File: src/rtl/instruction_fetch.sv
// -----------------------------------------------------------------------------
// instruction_fetch
//
// Purpose:
//   Front end of the core. Holds the PC and issues one instruction-memory read
//   per cycle whenever the fetch buffer has room for the response. It queues
//   the returned words, tagged with their PCs, in a small in-order FIFO and
//   presents the FIFO head to the datapath with a valid/ready handshake. A
//   taken branch flushes everything buffered or in flight and restarts
//   fetching at the word-aligned target.
//
// Parameters:
//   RESET_PC    address of the first fetch after reset
//   FIFO_DEPTH  fetch buffer entries (2 or 4)
//
// Ports:
//   clk                 single clock, rising-edge
//   rst_n               synchronous active-low reset
//   imem_req            instruction memory read strobe
//   imem_addr    [63:0] read address (equals the PC, word aligned)
//   imem_rdata   [31:0] read data, valid the cycle after its imem_req
//   branch_taken        redirect request from the datapath
//   branch_target[63:0] redirect address, qualified by branch_taken
//   out_valid           head instruction is presented
//   out_ready           datapath accepts the head this cycle
//   instructionAddress  PC of the head instruction (0 when not valid)
//   instruction  [31:0] head instruction word (0 when not valid)
// -----------------------------------------------------------------------------
module instruction_fetch #(
  parameter logic [63:0] RESET_PC   = 64'h0,
  parameter int          FIFO_DEPTH = 2
) (
  input  logic        clk,
  input  logic        rst_n,
  output logic        imem_req,
  output logic [63:0] imem_addr,
  input  logic [31:0] imem_rdata,
  input  logic        branch_taken,
  input  logic [63:0] branch_target,
  output logic        out_valid,
  input  logic        out_ready,
  output logic [63:0] instructionAddress,
  output logic [31:0] instruction
);

  localparam int         PTR_W = (FIFO_DEPTH > 2) ? 2 : 1;
  localparam logic [2:0] DEPTH = 3'(FIFO_DEPTH);

  logic [63:0]      pc;
  logic             inflight;       // a non-cancelled request was issued last cycle
  logic [63:0]      inflight_addr;  // PC of that request, used as the FIFO tag
  logic [2:0]       count;
  logic [PTR_W-1:0] rd_ptr;
  logic [PTR_W-1:0] wr_ptr;
  logic [63:0]      addr_mem [FIFO_DEPTH];
  logic [31:0]      data_mem [FIFO_DEPTH];

  logic             pop;
  logic             push;
  logic [3:0]       occupancy;

  // A response is only kept if its request was not cancelled and no redirect
  // is discarding it in this very cycle.
  assign pop       = out_valid & out_ready;
  assign push      = inflight & ~branch_taken;

  // Entries that will be committed after this edge. Counting the pop lets a
  // full buffer keep streaming at one word per cycle, which is why imem_req
  // depends combinationally on out_ready. pop implies count >= 1, so this
  // never underflows.
  assign occupancy = {1'b0, count} + {3'b000, inflight} - {3'b000, pop};

  assign imem_req  = rst_n & ~branch_taken & (occupancy < {1'b0, DEPTH});
  assign imem_addr = pc;
  assign out_valid = rst_n & (count != 3'd0);

  // NOTE: every output of a combinational block gets a default first, so no
  // path leaves it unassigned and no latch is inferred.
  always_comb begin
    instructionAddress = '0;
    instruction        = '0;
    if (out_valid) begin
      instructionAddress = addr_mem[rd_ptr];
      instruction        = data_mem[rd_ptr];
    end
  end

  // NOTE: sequential state is written with non-blocking assignments only, so
  // every register samples pre-edge values regardless of statement order.
  always_ff @(posedge clk) begin
    if (!rst_n) begin
      pc            <= RESET_PC & ~64'd3;
      inflight      <= 1'b0;
      inflight_addr <= '0;
      count         <= '0;
      rd_ptr        <= '0;
      wr_ptr        <= '0;
    end else if (branch_taken) begin
      // Redirect: drop buffered and in-flight words and restart at the target.
      // A handshake in this cycle has already completed at the datapath side.
      pc       <= branch_target & ~64'd3;
      inflight <= 1'b0;
      count    <= '0;
      rd_ptr   <= '0;
      wr_ptr   <= '0;
    end else begin
      inflight <= imem_req;
      if (imem_req) begin
        pc            <= pc + 64'd4;  // wraps modulo 2^64
        inflight_addr <= pc;
      end
      if (push) wr_ptr <= wr_ptr + PTR_W'(1);
      if (pop)  rd_ptr <= rd_ptr + PTR_W'(1);
      case ({push, pop})
        2'b10:   count <= count + 3'd1;
        2'b01:   count <= count - 3'd1;
        default: count <= count;
      endcase
    end
  end

  // NOTE: the storage array has no reset; count and the pointers alone decide
  // which entries are meaningful, so clearing the data would only add logic.
  always_ff @(posedge clk) begin
    if (rst_n && push) begin
      addr_mem[wr_ptr] <= inflight_addr;
      data_mem[wr_ptr] <= imem_rdata;
    end
  end

endmodule

File: config.mk
export PLATFORM = ihp-sg13g2
export DESIGN_NAME = instruction_fetch
export DESIGN_NICKNAME = d
export VERILOG_FILES = /design/src/rtl/instruction_fetch.sv
export SDC_FILE = /design/constraint.sdc
export NUM_CORES = 1
export LEC_CHECK = 0
export BUFFER_PORTS_ARGS = -buffer_cell sg13g2_buf_4
export CORE_MARGIN = 22
export CORE_UTILIZATION = 50
export CTS_CLUSTER_DIAMETER = 40
export CTS_CLUSTER_SIZE = 7
export DETAILED_ROUTE_END_ITERATION = 8
export PLACE_DENSITY = 0.76
export SLEW_MARGIN = 20
export SYNTH_ARGS = -nofsm -noshare
export SYNTH_HDL_FRONTEND = slang
export SYNTH_SLANG_ARGS = --single-unit
File: constraint.sdc
create_clock -name clk -period 1.42 [get_ports clk]
set_input_delay 0 -clock clk [delete_from_list [all_inputs] [get_ports clk]]
set_output_delay 0 -clock clk [all_outputs]
set_load 0.02 [all_outputs]
# Word-level counts from Yosys, hierarchy flattened

Memories as Yosys holds them, arrays and structs flattened. A register that Yosys moved wholly into a read port is not among the register bits.
Cells that the tools add are included.

Register bits after elaboration: 134
Bits in writable memories: 192
Output and inout bits: 162
Logic and storage cells: 43
Memories kept: 2

Memories:

| name     | depth | width | rd ports | clocked after Yosys merged registers in | write ports | line | text |
|---|---|---|---|---|---|---|---|
| addr_mem | 2     | 64    | 1        | 1                                       | 1           | 55   | `logic [63:0] addr_mem [FIFO_DEPTH];` |
| data_mem | 2     | 32    | 1        | 1                                       | 1           | 56   | `logic [31:0] data_mem [FIFO_DEPTH];` |

Add/subtract/negate cells: 7
$lt $le $gt $ge: 1
Equality and inequality tests: 2
Muxes and demuxes: 11
Bitwise operators: 7
Reduce and logical (&&, ||, !) cells: 6

Operators by type and width:

| kind                                                        | count |
|---|---|
| two-way mux 64 bit                                          | 3 |
| adder 64 x 3 -> 64 bit (second input constant)              | 1 |
| two-way mux 32 bit                                          | 1 |
| two-way mux 1 bit                                           | 6 |
| one-hot mux 3 bit (2 select lines)                          | 1 |
| bitwise AND 1 bit                                           | 5 |
| adder 3 x 1 -> 4 bit                                        | 1 |
| less-than comparator 4 x 2 -> 1 bit (second input constant) | 1 |
| nonzero test 2 bit                                          | 2 |
| subtractor 4 x 1 -> 4 bit                                   | 1 |
| adder 3 x 1 -> 3 bit (second input constant)                | 1 |
| nonzero test 3 bit                                          | 1 |
| subtractor 3 x 1 -> 3 bit (second input constant)           | 1 |
| adder 1 bit (second input constant)                         | 2 |
| == test 2 x 1 -> 1 bit (second input constant)              | 1 |
| == test 2 bit (second input constant)                       | 1 |
| inverter 1 bit                                              | 2 |
| AND reduction 2 bit                                         | 1 |
| OR reduction 2 bit                                          | 1 |
| logical AND 1 bit                                           | 1 |

# Logic depth before layout (Yosys ltp)

Gate-level depths: netlist of the first run.

Depth in word-level cells: 8
Gate-level depth with buffers: 12
Gate-level depth less buffers: 7

# Worst setup path after synthesis of the first run

No wires, ideal clock.

Kind: reg2reg
Start: reg pc[30], in the netlist imem_addr[30]
End: reg pc[50], in the netlist imem_addr[50]
Library setup time: 0.126 ns
Arrival: 1.345 ns
Data required time: 1.294 ns
Slack: -0.051 ns
Stages on the path, launching flop included: 11
Cell sequence: dfrbpq_1 -> buf_8 -> and4_1 -> buf_2 -> and4_1 -> buf_8 -> nand4_1 -> buf_4 -> nor3_2 -> xnor2_1 -> o21ai_1

Cells in the longest elaborated chain, start to end: 3

Ends and longest elaborated chain:

| element                  | line | text |
|---|---|---|
| start: declaration       | 49   | `logic [63:0] pc;` |
| start signal: assignment | 92   | `pc <= RESET_PC & ~64'd3;` |
| start signal: assignment | 101  | `pc <= branch_target & ~64'd3;` |
| start signal: assignment | 109  | `pc <= pc + 64'd4;` |
| adder 64 x 3 -> 64 bit   | 109  |  |
| two-way mux 64 bit       | 108  | `if (imem_req) begin` |
| two-way mux 64 bit       | 98   | `end else if (branch_taken) begin` |

Every way passes these cells. The select of a mux whose other input is x is not followed.
A chain may end at the register's enable or synchronous reset.

# Worst setup path after layout of the first run

Start: reg pc[21], in the netlist imem_addr[21]
End: reg pc[34], in the netlist imem_addr[34]

Same word-level chain as after synthesis.

==> flow_summary_export.csv, run 1 <==
group,metric,value,unit
clocking,worstSkewPairLatency,0.39,ns
finish,areaGrowthSynthToFinish,49.6,%
floorplan,floorplan.die.width,284,um
sta,post-route-period-util,1.04,
floorplan,floorplan.initialDensity,0.504,
sta,worst_clock_skew,0.0104,ns
synthesis,mappedNetlistArea,28800,sq um
global_routing,grt_pass1_vias,14300,
worst_setup_path,cp_num_buf_inv,4,
synthesis,most_common_flop_cell_mapped_by_yosys,"dfrbpq_1",
finish,nNetsFinal,2602,
place,post-dp-hpwl,51.9,mm
worst_setup_path,required,1.68,ns
clocking,cts.path.max_buffers,3,
worst_setup_path,timing.critical_path.from,"imem_addr[21]$_SDFFE_PN0P_",
sta,slew_limit_fails,0,
worst_setup_path,cp_top_delay_family,"simple AND/OR/NAND/NOR gates",
finish,fraction_of_layout_cells_with_a_size_suffix_above_1,0.243,
worst_hold_path,worst_hold_path_type,"input pin to flip-flop",
power,power_density,639,nW/um^2
worst_setup_path,capturing_element_type_of_the_critical_path,"flip-flop",
clocking,cts.sinks,319,
run_status,violations,"fanout limit, setup timing",
routing,final_antenna_net_count,0,
place,post_dp_cell_area,35700,sq um
finish,register_area,15700,sq um
finish,antenna_cells,0,
sta,minimum_clock_period,1.47,ns
worst_setup_path,critPathMostFrequentCell,"buf_2",
synthesis,synth_unique_cells,36,
sta,maxClockFrequency,679,MHz
floorplan,core-area,57200,sq um
synthesis,synthCells,1572,
worst_hold_path,hold_wc_startpoint,"branch_target[10]",
sta,setup_violations,10,
finish,layout.cells.most_common_list,"319 x tiehi, 306 x dfrbpq_1, 261 x buf_4",
floorplan,placementRows,63,
place,port_buffers,255,
clocking,cts_made_buffers,81,
synthesis,ys_ff_latch,319,
worst_setup_path,critical_path.slowest_cell,"dfrbpq_2",
finish,final.fill_count,2167,
worst_setup_path,worstPathArrival,1.73,ns
sta,timing.final.hold_violations,0,
power,p_leak,1.31,uW
sta,final.setup.worst_slack,-0.0533,ns
sta,max_slew.worst_pin.slew,0.353,ns
routing,number_of_vias_in_the_routed_layout,14100,
place,pre_cts_slack,-0.0902,ns
routing,detail_route.drc_violations,0,
global_routing,antenna_found_initial,0,
synthesis,synthesis.area_per_instance,18.3,sq um
sta,rsz0062_at_grt,"true",
worst_setup_path,timing.critical_path.slowest_cell_delay,0.18,ns
sta,timing.setup.tns,-0.288,ns
finish,multi_input_comb_area,12000,sq um
synthesis,synth.yosys.seq_area_share,0.542,
clocking,tritoncts,"built",
synthesis,synthesis.yosys.warnings,1,
sta,drv_fanout,1,
place,gp_routability_congestion,0.555,
routing,avgRoutedWirePerCell,28.1,um
finish,final_common_cell,"tiehi",
worst_setup_path,origin_of_the_critical_flop_to_flop_path,"imem_addr[21]$_SDFFE_PN0P_",
worst_setup_path,worst_path_cell_chain,"nand4_1 -> buf_2 -> buf_2 -> nor4_2 -> buf_2 -> nand2_2 -> buf_8 -> nor2_2 -> a21o_1 -> a221oi_1",
global_routing,globalRoute.totalOverflow,0,
power,vdd.ir_drop.worst,19.0,mV
routing,drt_pre_antenna_iters,5,
global_routing,largest_net_degree_at_the_start_of_global_routing,17,
floorplan,fp.dieArea,80700,sq um
floorplan,well_tap_count,0,
worst_setup_path,critical_path_class,"flip-flop to flip-flop",
finish,postLayoutCoreUtil,0.755,
finish,post-route-cell-area,43100,sq um
worst_setup_path,crit_path_start_kind,"flip-flop",
sta,timing.max_slew.rel_slack,0.859,
run_status,outcome,"finished, violations left",
global_routing,global_route_usage_over_all_layers,0.111,
clocking,cts_max_level,4,
clocking,clk_root_buffer_cell,"buf_8",
worst_setup_path,critical_path.max_fanout,4,
clocking,cts.reportedPaths.clkPinSlew,0.02,ns
routing,drt_wl_total,71.4,mm
floorplan,dieHeight,284,um
routing,post_drt_via_cell_ratio,5.55,
global_routing,grt_pass1_wl,105,mm
floorplan,floorplan.io_pins,262,
routing,first_iter_violations,910,
job,cap_violations,0,
-- cell type report --
| class | count | share of cell area |
|---|---|---|
| clock buffer | 89 | 0.0887 |
| clock inverter | 36 | 0.00606 |
| inverter | 25 | 0.00324 |
| multi-input combinational | 1085 | 0.279 |
| sequential | 319 | 0.363 |
| tie | 323 | 0.0543 |
| timing repair buffer | 667 | 0.206 |
-- report_power, final --
part	switching, uW	internal (uW)
Sequential	226	13000
Clock	3580	8710
Combinational	1010	1080
Total	4810	22800
-- metal layers --
layer / global-route usage / wire, um / up-vias
Metal4: 0.00596 / 3390 / 2
Metal5: 0 / 1 / -
Metal3: 0.169 / 29800 / 441
Metal1: - / - / 7205
Metal2: 0.282 / 38300 / 6475
-- synth_stat cells (2+ instances only) --
master	count	area [sq um]
and4_1	2	29.0
a21oi_1	203	1840
a221oi_1	4	58.1
nor2_1	134	973
inv_1	24	131
buf_2	32	290
buf_4	7	102
nand4_1	18	196
nor2b_1	111	1010
and3_1	2	25.4
or2_2	2	21.8
o21ai_1	42	381
buf_1	82	595
nor4_1	10	109
nand3_1	30	272
nand2b_1	17	154
nor3_1	28	254
nor3_2	8	131
and2_1	14	127
a22oi_1	30	325
nor4_2	5	109
a21o_1	3	38.1
nand2_1	183	1330
mux2_1	208	3770
buf_8	20	472
dfrbpq_1	319	15600
xnor2_1	21	305
xor2_1	3	43.5
or2_1	2	18.1
nand3b_1	2	25.4
-- worst min-delay path, delay by kind of cell --
kind | cells | cell delay [ns]
AO/OA/AOI/OAI | 2 | 0.09
buffers and inverters | 2 | 0.42
-- sequential cells by signal, indices dropped and copies added (netlist names), named ones only --
| name | cells |
|---|---|
| addr_mem | 124 |
| data_mem | 64 |
| imem_addr | 62 |
| inflight_addr | 62 |
| count | 3 |
| inflight | 1 |
| rd_ptr | 1 |
| wr_ptr | 1 |
-- path summary, 6_finish.rpt --
kind,to,slack [ns],cells past startpoint
max,imem_addr[34]$_SDFFE_PN0P_,-0.05,10
min,imem_addr[10]$_SDFFE_PN0P_,0.16,4
max reg2reg,imem_addr[34]$_SDFFE_PN0P_,-0.05,10
min reg2reg,inflight_addr[9]$_SDFFE_PN0P_,0.31,2
-- timing repair --
action | 4_1_cts | 5_1_grt
endpoints found under the setup margin | 152 | 241
setup buffers | 21 | 32
hold buffers | 99 | 0
gates resized for setup | 64 | 176
hold endpoints to repair | 130 | 0
cloned | 0 | 0
pin swaps | 11 | 70
-- through the flow --
stage	cells	power (uW)	hold WS, ns
after floorplan	1893	14300	0.0935
after global placement	2267	14900	0.177
after detailed placement	2268	15000	0.177
after CTS	2513	27400	0.127
after global routing	2544	28200	0.132
final	2544	27600	0.160
-- cell families (layout without fill, tap and decap cells) --
| kind of cell | count (synthesis) | after routing | share of synthesized area |
|---|---|---|---|
| xor gates and xnor gates | 24 | 24 | 0.0121 |
| DFF | 319 | 319 | 0.542 |
| AOI/OAI and AO/OA | 282 | 282 | 0.0917 |
| other | 2 | 323 | 0.000504 |
| muxes | 208 | 208 | 0.131 |
| buffers and inverters | 166 | 817 | 0.0554 |
| and+or+nand+nor | 571 | 571 | 0.167 |
(Power assumes the default switching activity.)
==> run 2, diff against run 1 <==
Settings changed: ABC_AREA set to 1.
==> run 2 against run 1 <==
Compared with the run above: the run still ends with fanout limit, setup timing unresolved; non-clock buffer count is 57 higher; clock skew is 0.0039 ns lower; critical path depth is 8 higher; setup slack worse by 0.75 ns; via count is 11% higher; maximum frequency is 34% lower; sequential cell count stayed put; first-iteration DRC count is 1.5% lower; utilization is 1.7 points higher; final area is 1.0% lower; sequential share of layout area is 0.36 points higher.
==> flow_summary_export.csv, run 2 <==
group,metric,value,unit
run_status,outcome,"finished, violations left",
run_status,violations,"fanout limit, setup timing",
clocking,cts.reportedPaths.clkPinSlew,0.02,ns
clocking,tritoncts,"built",
routing,number_of_vias_in_the_routed_layout,15700,
sta,timing.setup.tns,-28.33,ns
finish,layout_top_registers,"addr_mem x124, data_mem x64",
job,cap_violations,0,
routing,first_iter_violations,896,
global_routing,largest_net_degree_at_the_start_of_global_routing,17,
finish,instances_no_fill,2840,
power,p_int,23000,uW
power,power_density,656,nW/um^2
place,post-dp-hpwl,52.8,mm
sta,worst_clock_skew,0.00654,ns
synthesis,synthesis.area_per_instance,15.3,sq um
power,p_leak,1.19,uW
sta,final.setup.worst_slack,-0.807,ns
global_routing,grt_pass1_wl,110,mm
finish,fraction_of_layout_cells_with_a_size_suffix_above_1,0.219,
power,share_clk_of_total_power,0.440,
routing,drt_wl_total,73.3,mm
finish,regMostFlops,"addr_mem",
sta,maxClockFrequency,449,MHz
synthesis,synthesis.yosys.warnings,1,
routing,avgRoutedWirePerCell,25.8,um
worst_setup_path,crit_path_start_kind,"flip-flop",
place,gp_routability_congestion,0.556,
clocking,cts_max_level,4,
finish,final.fill_count,2164,
sta,setup_violations,49,
power,power_switching,4980,uW
floorplan,floorplan.initialDensity,0.505,
synthesis,synthCells,1826,
finish,final_common_cell,"nand2_1",
synthesis,netlist_top_cells_count,"454 x nand2_1, 319 x dfrbpq_1, 272 x o21ai_1",
power,p_seq_frac,0.483,
finish,areaGrowthSynthToFinish,52.7,%
clocking,worstSkewPairLatency,0.39,ns
floorplan,dieHeight,280,um
finish,antenna_cells,0,
sta,timing.max_slew.rel_slack,0.895,
global_routing,antenna_found_initial,0,
finish,largest_register_ffs,124,
worst_hold_path,worst_hold_path_type,"input pin to flip-flop",
place,placed_cells,2597,
synthesis,synth.most_common_cell,"nand2_1",
synthesis,ys_ff_latch,319,
routing,drt_pre_antenna_iters,4,
worst_setup_path,regToRegSetupSlack,-0.81,ns
synthesis,synth.yosys.seq_area_share,0.559,
sta,max_slew.worst_pin.slew,0.265,ns
floorplan,fp.dieArea,78700,sq um
clocking,cts_made_buffers,78,
sta,drv_fanout,1,
power,power.combinational.fraction,0.077,
worst_setup_path,worstPathArrival,2.49,ns
worst_hold_path,hold_wc_startpoint,"imem_rdata[0]",
worst_setup_path,timing.critical_path.from,"imem_addr[2]$_SDFFE_PN0P_",
global_routing,grt_pass1_vias,15600,
worst_setup_path,critical_path_class,"flip-flop to flip-flop",
place,port_buffers,255,
floorplan,floorplan.die.width,280,um
global_routing,global_route_usage_over_all_layers,0.119,
finish,nNetsFinal,2907,
floorplan,floorplan.io_pins,262,
synthesis,synth_top_area_share,0.559,
global_routing,global_route.peak_usage_layer,"Metal2",
clocking,cts.sinks,319,
floorplan,core-area,55300,sq um
worst_setup_path,critical_path.max_fanout,3,
power,vdd.ir_drop.worst,43.8,mV
global_routing,globalRoute.totalOverflow,0,
floorplan,well_tap_count,0,
worst_setup_path,required,1.68,ns
clocking,cts.path.max_buffers,3,
worst_setup_path,origin_of_the_critical_flop_to_flop_path,"imem_addr[2]$_SDFFE_PN0P_",
synthesis,cell_taking_the_most_area_after_synthesis,"dfrbpq_1",
routing,detail_route.drc_violations,0,
synthesis,post_synth_main_area_contributors,"dfrbpq_1 56%, nand2_1 12%, o21ai_1 8.8%",
synthesis,most_common_flop_cell_mapped_by_yosys,"dfrbpq_1",
global_routing,globalRoutemetal4Util,0.00763,
sta,timing.final.hold_violations,0,
synthesis,synth_unique_cells,30,
floorplan,placementRows,62,
power,total_power,28000,uW
worst_setup_path,capturing_element_type_of_the_critical_path,"flip-flop",
global_routing,grt_metal2_use,0.305,
sta,rsz0062_at_grt,"true",
sta,slew_limit_fails,0,
clocking,clk_root_buffer_cell,"buf_8",
power,switching_share,0.178,
routing,final_antenna_net_count,0,
global_routing,grt_util_metal3,0.178,
routing,post_drt_via_cell_ratio,5.52,
sta,post-route-period-util,1.57,
finish,layout.cells.most_common_list,"436 x nand2_1, 319 x tiehi, 311 x dfrbpq_1",
sta,minimum_clock_period,2.23,ns
sta,fin_hold_ws,0.193,ns
synthesis,mappedNetlistArea,28000,sq um
[run 2: changes by cell type after synthesis, moves of 9 or more]
cell     before  now
nand2_1     183  454
o21ai_1      42  272
mux2_1      208    0
inv_1        24  159
nor2b_1     111   10
nor2_1      134   60
buf_1        82  130
buf_2        32    1
a22oi_1      30   59
buf_8        20    1
a21oi_1     203  221
and2_1       14    3
xnor2_1      21   11
nor3_1       28   19
[run 2: logic make-up (layout without fill, tap and decap cells)]
| kind of cell | count (synthesis) | after routing | synth area share |
|---|---|---|---|
| buffers and inverters | 304 | 997 | 0.0724 |
| AOI/OAI and AO/OA | 556 | 556 | 0.185 |
| and+or+nand+nor | 630 | 630 | 0.175 |
| xor gates and xnor gates | 15 | 15 | 0.00779 |
| other | 2 | 323 | 0.000519 |
| DFF | 319 | 319 | 0.559 |
[run 2: area by class of cell]
type	count	area, sq um	share of cell area
multi-input combinational	1201	10800	0.253
inverter	160	913	0.0214
timing repair buffer	724	8920	0.209
clock buffer	89	3880	0.0910
sequential	319	15600	0.366
tie	323	2340	0.0549
clock inverter	24	191	0.00446
[run 2: timing repair]
action,in CTS,in global routing
endpoints found under the setup margin,170,176
resized for setup,100,117
setup buffers,38,49
pin swaps,16,32
endpoints found under the hold margin,135,0
hold buffers,97,0
[run 2: layer usage]
layer / vias to the layer above / routed length (um)
Metal5: - / 16
Metal4: 4 / 4160
Metal3: 547 / 30500
Metal2: 7156 / 38600
Metal1: 7970 / -
[run 2: through the flow]
stage	setup WS (ns)	cell area, sq um	util
global placement	-0.544	35800	0.646
CTS	-0.632	42100	0.760
floorplan	-0.817	30400	-
global route	-0.937	42700	0.771
detailed placement	-0.630	35800	0.646
finish	-0.807	42700	0.771
[run 2: power by group through the flow]
stage / logic (uW) / registers [uW] / clock network (uW)
finish: 2150 / 13500 / 12300
global route: 2350 / 13600 / 12800
CTS: 2030 / 13500 / 12400
detailed placement: 1790 / 13600 / 0
global placement: 1730 / 13600 / 0
floorplan: 944 / 13600 / 0
[run 2: path summary, 6_finish.rpt]
path,cells after the start,end
setup / recovery,18,imem_addr[57]$_SDFFE_PN0P_
hold / removal,4,data_mem[1][0]$_DFFE_PP_
setup reg to reg,18,imem_addr[57]$_SDFFE_PN0P_
hold reg to reg,2,addr_mem[0][30]$_DFFE_PP_
[run 2: worst max-delay path, stage by stage, from the launching register on]
cell	delay, ns
dfrbpq_2	0.19
nand2_2	0.06
nor3_2	0.09
nand4_1	0.21
nor3_2	0.12
nand4_1	0.19
nor3_2	0.11
nand4_1	0.12
buf_4	0.12
nor3_2	0.10
nand4_1	0.12
buf_4	0.12
nor2_2	0.11
buf_2	0.11
nand2_2	0.07
nor2_2	0.07
o21ai_1	0.07
nor2_1	0.08
nor2_1	0.04
